`src/rtl/ctw_sat_pkg.sv`:
```
// Shared constants for the IoT-satellite frame generator: mode encodings,
// sync words, LFSR seeds and taps, CRC polynomial and frame length.
package ctw_sat_pkg;

    typedef enum logic [1:0] {
        MODE_IDLE = 2'b00,
        MODE_UL   = 2'b01,
        MODE_DL   = 2'b10,
        MODE_ALT  = 2'b11
    } mode_e;

    localparam logic [7:0]  SYNC_UL   = 8'hA5;
    localparam logic [7:0]  SYNC_DL   = 8'h5A;
    // Feedback taps at bits 15, 13, 12 and 10.
    localparam logic [15:0] LFSR_TAPS = 16'hB400;
    localparam logic [7:0]  CRC_POLY  = 8'h07;
    localparam int          FRAME_LEN = 32;

    // Seed table indexed by seed_sel.
    function automatic logic [15:0] seed_of(input logic [1:0] sel);
        logic [15:0] s;
        case (sel)
            2'd0:    s = 16'hACE1;
            2'd1:    s = 16'h1234;
            2'd2:    s = 16'hBEEF;
            default: s = 16'hC0DE;
        endcase
        return s;
    endfunction

    // CRC-8, init 0, MSB-first, no reflection, no final XOR.
    function automatic logic [7:0] crc8(input logic [23:0] data);
        logic [7:0] crc;
        logic       fb;
        crc = 8'h00;
        for (int i = 23; i >= 0; i--) begin
            fb  = crc[7] ^ data[i];
            crc = {crc[6:0], 1'b0};
            if (fb) begin
                crc = crc ^ CRC_POLY;
            end
        end
        return crc;
    endfunction

endpackage

```
`src/rtl/ctw_lfsr16.sv`:
```
// 16-bit Fibonacci LFSR with seed load. While a load is pending the output
// follows the live seed, so the value used at the next step is always the
// seed selected at that moment; a step clears the pending load.
module ctw_lfsr16
    import ctw_sat_pkg::*;
(
    input  logic        clk_i,
    input  logic        rst_i,
    input  logic        ena_i,
    input  logic        load_i,
    input  logic        step_i,
    input  logic [15:0] seed_i,
    output logic [15:0] value_o
);

    logic [15:0] q_q, q_d;
    logic        ld_q, ld_d;

    assign value_o = ld_q ? seed_i : q_q;

    // Next state: request a seed load, or shift in the feedback bit.
    always_comb begin
        q_d  = q_q;
        ld_d = ld_q;
        if (ena_i) begin
            if (load_i) begin
                ld_d = 1'b1;
            end else if (step_i) begin
                q_d  = {value_o[14:0], ^(value_o & LFSR_TAPS)};
                ld_d = 1'b0;
            end
        end
    end

    // State register; reset leaves a seed load pending.
    always_ff @(posedge clk_i or posedge rst_i) begin
        if (rst_i) begin
            q_q  <= 16'h0000;
            ld_q <= 1'b1;
        end else begin
            q_q  <= q_d;
            ld_q <= ld_d;
        end
    end

endmodule

```
`src/rtl/ctw_iot_satellite.sv`:
```
// IoT-satellite link frame generator top: periodic 32-bit UL/DL frames
// (sync, LFSR payload, check byte) shifted out MSB-first, one bit per clock.
// Build option: define CTW_CRC8_EN for a CRC-8 check byte instead of XOR.
module ctw_iot_satellite
    import ctw_sat_pkg::*;
(
    input  logic       clk,
    input  logic       rst,
    input  logic       ena,
    input  logic [7:0] ui_in,
    output logic [7:0] uo_out,
    input  logic [7:0] uio_in,
    output logic [7:0] uio_out,
    output logic [7:0] uio_oe
);

    function automatic logic [7:0] check_byte(input logic [7:0] s, input logic [15:0] p);
`ifdef CTW_CRC8_EN
        return crc8({s, p});
`else
        return s ^ p[15:8] ^ p[7:0];
`endif
    endfunction

    mode_e       mode;
    logic [3:0]  per_in;
    logic [15:0] seed;
    logic [15:0] lfsr_val;

    logic [8:0]  timer_q, timer_d;
    logic [3:0]  per_q, per_d;
    logic        active_q, active_d;
    logic [4:0]  bit_cnt_q, bit_cnt_d;
    logic [31:0] shreg_q, shreg_d;
    logic [7:0]  chk_cur_q, chk_cur_d;
    logic        alt_q, alt_d;
    logic        tx_data_q, tx_data_d;
    logic        tx_valid_q, tx_valid_d;
    logic        dir_q, dir_d;
    logic        fs_q, fs_d;
    logic [3:0]  cnt_q, cnt_d;
    logic [7:0]  chk_out_q, chk_out_d;

    logic        busy, start, frame_end, new_dir;
    logic [7:0]  sync_w, chk_new;
    logic [31:0] frame_w;
    logic [4:0]  per_p2;
    logic [8:0]  interval_m1;
    logic        unused_uio;

    assign mode   = mode_e'(ui_in[1:0]);
    assign per_in = ui_in[5:2];
    assign seed   = seed_of(ui_in[7:6]);
    assign unused_uio = ^uio_in;

    // Interval length uses the period captured at the last frame start.
    assign per_p2      = {1'b0, per_q} + 5'd2;
    assign interval_m1 = {per_p2, 4'b0000} - 9'd1;

    // A frame already shifting (bits still to go) can never be restarted.
    assign busy      = active_q && (bit_cnt_q != 5'd0);
    assign start     = ena && (mode != MODE_IDLE) && (timer_q == 9'd0) && !busy;
    assign frame_end = ena && active_q && (bit_cnt_q == 5'd0);

    assign new_dir = (mode == MODE_DL) || ((mode == MODE_ALT) && alt_q);
    assign sync_w  = new_dir ? SYNC_DL : SYNC_UL;
    assign chk_new = check_byte(sync_w, lfsr_val);
    assign frame_w = {sync_w, lfsr_val, chk_new};

    ctw_lfsr16 u_lfsr (
        .clk_i   (clk),
        .rst_i   (rst),
        .ena_i   (ena),
        .load_i  ((mode == MODE_IDLE) && !active_q),
        .step_i  (start),
        .seed_i  (seed),
        .value_o (lfsr_val)
    );

    // Next state for timer, shifter, direction toggle and output registers.
    always_comb begin
        timer_d    = timer_q;
        per_d      = per_q;
        active_d   = active_q;
        bit_cnt_d  = bit_cnt_q;
        shreg_d    = shreg_q;
        chk_cur_d  = chk_cur_q;
        alt_d      = alt_q;
        tx_data_d  = tx_data_q;
        tx_valid_d = tx_valid_q;
        dir_d      = dir_q;
        fs_d       = fs_q;
        cnt_d      = cnt_q;
        chk_out_d  = chk_out_q;
        if (ena) begin
            if (mode == MODE_IDLE) begin
                timer_d = 9'd0;
            end else if (start) begin
                timer_d = 9'd1;
            end else if (timer_q != 9'd0) begin
                timer_d = (timer_q == interval_m1) ? 9'd0 : timer_q + 9'd1;
            end

            if (mode != MODE_ALT) begin
                alt_d = 1'b0;
            end else if (start) begin
                alt_d = ~alt_q;
            end

            fs_d = start;
            if (start) begin
                per_d      = per_in;
                active_d   = 1'b1;
                bit_cnt_d  = 5'(FRAME_LEN - 1);
                shreg_d    = {frame_w[30:0], 1'b0};
                tx_data_d  = frame_w[31];
                tx_valid_d = 1'b1;
                dir_d      = new_dir;
                chk_cur_d  = chk_new;
            end else if (frame_end) begin
                active_d   = 1'b0;
                tx_data_d  = 1'b0;
                tx_valid_d = 1'b0;
            end else if (active_q) begin
                tx_data_d  = shreg_q[31];
                shreg_d    = {shreg_q[30:0], 1'b0};
                bit_cnt_d  = bit_cnt_q - 5'd1;
            end

            if (frame_end) begin
                cnt_d     = cnt_q + 4'd1;
                chk_out_d = chk_cur_q;
            end
        end
    end

    // State and output registers; reset aborts any frame in flight.
    always_ff @(posedge clk or posedge rst) begin
        if (rst) begin
            timer_q    <= 9'd0;
            per_q      <= 4'd0;
            active_q   <= 1'b0;
            bit_cnt_q  <= 5'd0;
            shreg_q    <= 32'd0;
            chk_cur_q  <= 8'd0;
            alt_q      <= 1'b0;
            tx_data_q  <= 1'b0;
            tx_valid_q <= 1'b0;
            dir_q      <= 1'b0;
            fs_q       <= 1'b0;
            cnt_q      <= 4'd0;
            chk_out_q  <= 8'd0;
        end else begin
            timer_q    <= timer_d;
            per_q      <= per_d;
            active_q   <= active_d;
            bit_cnt_q  <= bit_cnt_d;
            shreg_q    <= shreg_d;
            chk_cur_q  <= chk_cur_d;
            alt_q      <= alt_d;
            tx_data_q  <= tx_data_d;
            tx_valid_q <= tx_valid_d;
            dir_q      <= dir_d;
            fs_q       <= fs_d;
            cnt_q      <= cnt_d;
            chk_out_q  <= chk_out_d;
        end
    end

    assign uo_out  = {cnt_q, fs_q, dir_q, tx_valid_q, tx_data_q};
    assign uio_out = chk_out_q;
    assign uio_oe  = 8'hFF;

endmodule

```
`config.mk`:
```
export PLATFORM = asap7
export DESIGN_NAME = ctw_iot_satellite
export DESIGN_NICKNAME = d
export VERILOG_FILES = /design/src/rtl/ctw_sat_pkg.sv /design/src/rtl/ctw_lfsr16.sv /design/src/rtl/ctw_iot_satellite.sv
export SDC_FILE = /design/constraint.sdc
export NUM_CORES = 1
export LEC_CHECK = 0
export ABC_AREA = 0
export BUFFER_PORTS_ARGS = -buffer_cell BUFx2_ASAP7_75t_R
export CORE_MARGIN = 1
export CORE_UTILIZATION = 60
export CORNER = TC
export DETAILED_ROUTE_END_ITERATION = 10
export MAX_ROUTING_LAYER = M5
export PLACE_DENSITY = 0.82
export SLEW_MARGIN = 5
export SYNTH_ARGS = -nofsm -noshare
export SYNTH_HDL_FRONTEND = slang
export SYNTH_SLANG_ARGS = --single-unit
```
`constraint.sdc`:
```
# times in ps, capacitances in fF
create_clock -name clk -period 500 [get_ports clk]
set_input_delay 50 -clock clk [delete_from_list [all_inputs] [get_ports clk]]
set_output_delay 50 -clock clk [all_outputs]
set_load 5 [all_outputs]
```
==> results.cfg, run 1 <==
[outcome]
status = completed

[global_route]
grt_pass1_wl_um = 2020
grt_overflow = 0
grt_pass1_vias = 4210
groute.usage.overall = 0.122
grt_max_degree = 65

[die]
io_pins = 43
die-height_um = 12.9
core-area_sq_um = 114
die-area_sq_um = 165
initial_core_util = 0.622
row_count = 39
dieWidth_um = 12.9

[critical_path]
worstSetupStartpoint = bit_cnt_q[0]
cp.required_ps = 548
critPathKind = reg -> reg
crit-reg2reg-launch = bit_cnt_q[0]
crit_path_start_kind = register
worstPathMaxFanout = 24
rrSetupSlack_ps = 106
end_kind = register
arrival_ps = 442

[yosys]
synth_flop_cell = DFFASRHQNx1
synth-async-reset-ratio = 1.00
synthDominantCellAreaShare = 0.488
ys_seq_area_frac = 0.488
avgSynthCellArea_sq_um = 0.150
ys_types = 36
synth_most_common_cell = DFFASRHQNx1
synthTopCellsByCount = DFFASRHQNx1 (91), INVx1 (71), AO21x1 (46)
synth_area_leaders = DFFASRHQNx1 (49%), AO21x1 (5.7%), XNOR2x2 (5.4%), INVx1 (4.4%), OA21x2 (4.3%)
yosys.area.top_type = DFFASRHQNx1
synth_cells = 472
syn-cell-area_sq_um = 70.7
ys_ff_latch = 91
yosys_warnings = 1

[sta]
setup-violations-final = 0
fmax_mhz = 2540
tightest_slew_ps = 213
finalCritPeriodShare = 0.788
period_minus_slack_ps = 394
finClkSkew_ps = 4.85
tns_ps = 0
rsz0062_at_grt = no
hold_viol_final = 0
relSlewSlack = 0.334
final_max_slew_viol_count = 0

[clocking]
cts-resized-gates = 0
cts_buffers = 9
clkSlewWorstSetupHoldPaths_ps = 25
cts_post_setup_buffers_inserted = 0
holdBufCountCts = 0
h-tree-depth = 3
insertion_delay_ps = 65
cts.sink_count = 91
cts_tree = done
cts_root_buffer = BUFx4
cts_buffer_depth = 2

[finish]
syn2layout_area_growth_pct = 11.3
fill_cells = 586
final_nets = 597
n_antenna_cell = 0
drive_gt1_frac = 0.259
layout.cells.non_filler = 661

[detailed_routing]
via_count = 4610
dr_wl_m4_um = 143
wl_per_cell_um = 1.83
wl_m3_um = 607
wl_m2_um = 431
drt_first_pass_iters = 4
drc = 0
drtIter0Drc = 156
drtAntennaViolNets = 0
via_per_inst = 6.97
totalWireLength_um = 1210

[power_and_ir_drop]
p_leak_nw = 51.0
pwr_density_cell_nw_per_um2 = 11500
irDropWorstVdd_mv = 5.01

[min_path]
hp-class = in -> reg
hp-start = ui_in[4]

[place]
post-dp-hpwl_um = 874
place.gp.congestion = 0.577
portBuffers = 26
dp.cells = 645

[flow_run]
maxCapViolations = 0
## power breakdown
part / total (mW) / internal (mW) / switching, mW / leakage, nW
logic: 0.407 / 0.210 / 0.197 / 33.6
registers: 0.367 / 0.305 / 0.0627 / 15.1
clock network: 0.133 / 0.0652 / 0.0675 / 2.27
## registers in the layout, indices dropped and copies added, names as in the netlist
name	cells
shreg_q	31
u_lfsr.q_q	16
timer_q	9
chk_cur_q	8
uio_out	8
bit_cnt_q	5
cnt_q	4
per_q	4
alt_q	1
dir_q	1
fs_q	1
tx_data_q	1
tx_valid_q	1
u_lfsr.ld_q	1
## area by class of cell
| class | count | area, sq um | share of cell area |
|---|---|---|---|
| inverters | 71 | 3.13 | 0.0398 |
| well taps | 78 | 2.27 | 0.0289 |
| flip-flops and latches | 91 | 34.5 | 0.438 |
| clock buffers | 16 | 1.82 | 0.0232 |
| tie cells | 99 | 4.33 | 0.0550 |
| multi-input cells | 275 | 30.3 | 0.385 |
| repair buffers | 31 | 2.33 | 0.0297 |
## path summary, 6_finish.rpt
check / to / depth (start not counted)
setup / recovery: shreg_q[25] / 5
min in group asynchronous: uio_out[1] / 2
hold / removal: per_q[2] / 2
hold reg to reg: shreg_q[26] / 1
setup reg to reg: shreg_q[25] / 5
max in group asynchronous: shreg_q[21] / 3
## cell usage in the layout (no fill, tap or decap), types with 5 or more instances in the layout
cell,instances
NAND2x1,33
XOR2x2,5
BUFx2,30
XNOR2x2,24
AO221x1,15
NOR2x1,14
OR3x1,9
AO22x1,7
AOI21x1,14
OA211x2,11
TIEHIx1,99
INVx1,70
OAI21x1,5
AO21x1,46
AND2x2,19
OR2x2,6
AO32x1,5
BUFx4,9
DFFASRHQNx1,91
BUFx3,5
AND3x1,8
OA21x2,30
## routing by layer
layer / vias up / track usage / share of wire
M1: 1670 / - / -
M2: 2559 / 0.227 / 0.36
M3: 350 / 0.187 / 0.50
M4: 31 / 0.0234 / 0.12
M5: 0 / 0.0240 / 0.023
M6: 0 / - / 0
M7: - / - / 0
## worst max-delay path: stages (launching register included)
cell	delay [ps]
DFFASRHQNx1	87
AND5x2	59
NOR3x2	51
AOI21x1	98
BUFx3	50
AO21x1	23
## logic make-up (layout without fill, tap and decap cells)
family	after synthesis	in the layout	share of synthesized area
buffers and inverters	105	118	0.0829
xor gates and xnor gates	30	30	0.0683
DFF	91	91	0.488
other	1	99	0.000619
AOI/OAI and AO/OA	141	141	0.218
and+or+nand+nor	104	104	0.142
## per-stage QoR
step           power, mW  setup slack, ps  cell area (sq um)  hold slack (ps)  utilization
6_report           0.907              106               78.7             4.77        0.692
4_1_cts            0.907              112               78.7             4.16        0.692
3_3_place_gp       0.769              122               76.9             58.0        0.676
3_5_place_dp       0.778              117               76.9             58.4        0.676
2_1_floorplan      0.741              103               75.0             55.1            -
5_1_grt            0.939             94.5               78.7            0.930        0.692
(Power assumes the default switching activity.)
==> run 2: changes to the inputs <==
Clock period 500 ps to 385 ps, I/O delays scaled along.
==> results.cfg, run 2 (same netlist as run 1, synthesis figures left out) <==
[clocking]
cts_post_setup_buffers_inserted = 0
cts_root_buffer = BUFx4
cts_tree = done
insertion_delay_ps = 66
h-tree-depth = 3
cts.sink_count = 91
clkSlewWorstSetupHoldPaths_ps = 27
cts_buffers = 9
cts_buffer_depth = 2

[sta]
holdWs_ps = -1.49
final_max_slew_viol_count = 0
period_minus_slack_ps = 334
fmax_mhz = 2990
rsz0062_at_grt = no
finalCritPeriodShare = 0.868
relSlewSlack = 0.462
hold_viol_final = 1
finClkSkew_ps = 4.60
setup-violations-final = 0
tightest_slew_ps = 172
tns_ps = 0

[die]
die-area_sq_um = 165
row_count = 39
initial_core_util = 0.622
die-height_um = 12.9
io_pins = 43
core-area_sq_um = 114
dieWidth_um = 12.9

[global_route]
grt_max_degree = 52
grt_overflow = 0
grt_pass1_wl_um = 2050
grt_use_m4 = 0.0193
grtUsagem3 = 0.190
m2_usage = 0.234
busiest_layer = M2
groute.usage.overall = 0.126
grt_pass1_vias = 4094

[finish]
final_core_util = 0.699
reg.largest.list = shreg_q x31, u_lfsr.q_q x16, timer_q x9
final_nets = 606
drive_gt1_frac = 0.270
largest_register = shreg_q
largest_reg_flops = 31
layout.cells.non_filler = 670
mostFrequentLayoutCells = TIEHIx1 (99), DFFASRHQNx1 (91), INVx1 (70)
syn2layout_area_growth_pct = 12.4
n_antenna_cell = 0
final_common_cell = TIEHIx1

[place]
dp.cells = 650
place.gp.congestion = 0.594
post-dp-hpwl_um = 901
portBuffers = 26

[detailed_routing]
wl_per_cell_um = 1.87
via_count = 4626
totalWireLength_um = 1260
drt_first_pass_iters = 4
drtIter0Drc = 202
drc = 0
drtAntennaViolNets = 0
via_per_inst = 6.90

[min_path]
hp-class = in -> async

[flow_run]
maxCapViolations = 0

[critical_path]
crit_path_top_delay_cell = DFFASRHQNx1
worstPathMaxFanout = 16
crit-reg2reg-launch = bit_cnt_q[2]
crit_path_cell_trace = AND5x2 > OR2x2 > NAND3x1 > BUFx3 > OA21x2
critPathKind = reg -> reg
end_kind = register
crit_path_start_kind = register
rrSetupSlack_ps = 51
r2r_cells = 5
cp.required_ps = 433
worstSetupStartpoint = bit_cnt_q[2]
arrival_ps = 382
cpPeakStageDelay_ps = 84

[power_and_ir_drop]
pwr_density_cell_nw_per_um2 = 14900
irDropWorstVdd_mv = 6.24
p_leak_nw = 52.2
power_mw = 1.18

[outcome]
failed_checks = negative hold slack
status = complete, but fails checks
[run 2: final cells by class]
type	count	area, sq um
fillers	530	34.3
inverters	71	3.13
clock buffers	13	1.52
well taps	78	2.27
tie cells	99	4.33
multi-input cells	275	30.3
repair buffers	40	3.18
clock inverters	3	0.248
flip-flops and latches	91	34.5
[run 2: worst paths after layout]
path	endpoint
min	shreg_q[26]
max in group asynchronous	shreg_q[1]
max	u_lfsr.q_q[5]
max reg2reg	u_lfsr.q_q[5]
min reg2reg	shreg_q[28]
min in group clk	per_q[3]
[run 2: critical path: cells and delay by family, from the launching register on]
family / cells / cell delay, ps
AND/OR/NAND/NOR: 3 / 144
flip-flops: 1 / 84
buffers and inverters: 1 / 54
AO/OA/AOI/OAI: 1 / 31
[run 2: metrics by stage]
step	cell area [sq um]	setup slack [ps]
after floorplan	75.0	94.0
final	79.5	50.7
after CTS	79.5	54.5
after detailed placement	77.4	63.2
after global placement	77.4	65.7
after global routing	79.5	39.1
[run 2: power by group]
group | switching [mW] | internal, mW | total [mW]
logic | 0.262 | 0.278 | 0.540
clock network | 0.0935 | 0.0741 | 0.168
registers | 0.0805 | 0.395 | 0.476
[run 2: metal layers]
metal | share of wire | wire length (um)
M2 | 0.35 | 443
M3 | 0.51 | 644
M4 | 0.11 | 132
M5 | 0.029 | 36
M6 | 0 | 0
M7 | 0 | 0
[run 2: what timing repair did]
| item | in CTS | in global routing |
|---|---|---|
| resized for setup | 0 | 0 |
| hold endpoints to repair | 4 | 0 |
| hold buffers | 4 | 0 |
==> run 3: changes to the inputs <==
Settings changed: CELL_PAD_IN_SITES_DETAIL_PLACEMENT set to 1, CELL_PAD_IN_SITES_GLOBAL_PLACEMENT set to 2, CORE_UTILIZATION 60 to 42, PLACE_DENSITY 0.82 to not set, PLACE_DENSITY_LB_ADDON set to 0.1.
==> results.cfg, run 3 (same netlist as run 1, synthesis figures left out) <==
[finish]
mostFrequentLayoutCells = TIEHIx1 (99), DFFASRHQNx1 (91), INVx1 (70)
reg.largest.list = shreg_q x31, u_lfsr.q_q x16, timer_q x9
final_core_util = 0.489
largest_reg_flops = 31
n_antenna_cell = 0
final_common_cell = TIEHIx1
final_nets = 608
largest_register = shreg_q
drive_gt1_frac = 0.273
syn2layout_area_growth_pct = 13.2

[die]
io_pins = 43
core-area_sq_um = 164
initial_core_util = 0.432
dieWidth_um = 15.0
die-height_um = 15.0
row_count = 47
die-area_sq_um = 224

[clocking]
cts_root_buffer = BUFx4
cts_buffer_depth = 2
cts_buffers = 9
cts_tree = done
clkSlewWorstSetupHoldPaths_ps = 28
cts-resized-gates = 0
h-tree-depth = 3
insertion_delay_ps = 66
cts.sink_count = 91

[place]
portBuffers = 26
place.gp.congestion = 0.588
post-dp-hpwl_um = 988

[critical_path]
worstPathMaxFanout = 20
rrSetupSlack_ps = 52
end_kind = register
crit-reg2reg-launch = bit_cnt_q[1]
r2r_cells = 6
arrival_ps = 382
critPathKind = reg -> reg
crit_path_start_kind = register
rr_endpoint = tx_data_q
cp.required_ps = 434

[detailed_routing]
wl_m3_um = 697
wl_per_cell_um = 2.05
dr_wl_m4_um = 81
drtAntennaViolNets = 0
totalWireLength_um = 1410
wl_m2_um = 595
drc = 0
drt_first_pass_iters = 3
via_per_inst = 6.59
via_count = 4536
drtIter0Drc = 97

[sta]
rsz0062_at_grt = no
finClkSkew_ps = 5.05
relSlewSlack = 0.491
hold_viol_final = 0
setup-violations-final = 0
tightest_slew_ps = 163
final_max_slew_viol_count = 0
fmax_mhz = 3010
tns_ps = 0
holdWs_ps = 9.09
finalCritPeriodShare = 0.864
period_minus_slack_ps = 333

[min_path]
hp-class = in -> reg
hp-start = ui_in[2]
hold_end = per_q[0]
hold-path-cell-count = 3

[global_route]
grt_pass1_wl_um = 2230
grt_overflow = 0
grt_max_degree = 48
groute.usage.overall = 0.102
grt_pass1_vias = 4422

[flow_run]
maxCapViolations = 0

[power_and_ir_drop]
power_mw = 1.18
pwr_density_cell_nw_per_um2 = 14800
p_leak_nw = 52.2
irDropWorstVdd_mv = 3.35

[outcome]
status = completed
-- run 3: cell count changes in the layout (fill, tap and decap cells not counted), sizes merged --
cell  before  now
BUF       53   54
INV       74   75
-- run 3: metrics by stage --
stage	setup WS (ps)	std cells	cell area, sq um
floorplan	94.0	570	75.0
global route	42.5	688	80.0
CTS	55.3	687	79.9
finish	52.4	688	80.0
global placement	59.8	667	77.9
detailed placement	58.2	667	77.9
-- run 3: timing repair --
item,4_1_cts,5_1_grt
hold buffers,4,1
setup buffers,0,0
hold endpoints to repair,4,2
-- run 3: per-layer routing --
metal / track usage / up-vias / share of wire
M7: - / - / 0
M6: - / 0 / 0
M5: 0.0247 / 0 / 0.025
M4: 0.0161 / 32 / 0.057
M3: 0.153 / 195 / 0.49
M2: 0.189 / 2616 / 0.42
M1: - / 1693 / -
-- run 3: critical path, stage by stage (launching register included) --
cell and delay, ps:
DFFASRHQNx1 81, AND5x2 62, OR2x2 32, NAND3x1 38
BUFx6f 43, OA211x2 39, AOI21x1 13
-- run 3: final cells by class --
class,instances,area (sq um)
flip-flops and latches,91,34.5
well taps,94,2.74
fillers,1069,83.8
repair buffers,42,3.28
tie cells,99,4.33
clock inverters,4,0.408
inverters,71,3.13
clock buffers,12,1.34
multi-input cells,275,30.3
-- run 3: how the worst max path moves through the flow --
stage                     slack, ps  cells past startpoint         start    endpoint
after floorplan                  94                      7  bit_cnt_q[1]  timer_q[7]
after global placement           60                      6  bit_cnt_q[1]   tx_data_q
after detailed placement         58                      6  bit_cnt_q[1]   tx_data_q
after CTS                        55                      6  bit_cnt_q[1]   tx_data_q
after global routing             42                      6  bit_cnt_q[1]   tx_data_q
final                            52                      6  bit_cnt_q[1]   tx_data_q
-- run 3: power breakdown --
group / internal [mW] / leakage (nW) / switching, mW / total, mW
clock: 0.0687 / 2.13 / 0.0998 / 0.168
combinational: 0.278 / 35.0 / 0.261 / 0.539
sequential: 0.395 / 15.1 / 0.0802 / 0.475
total: 0.742 / 52.2 / 0.441 / 1.18
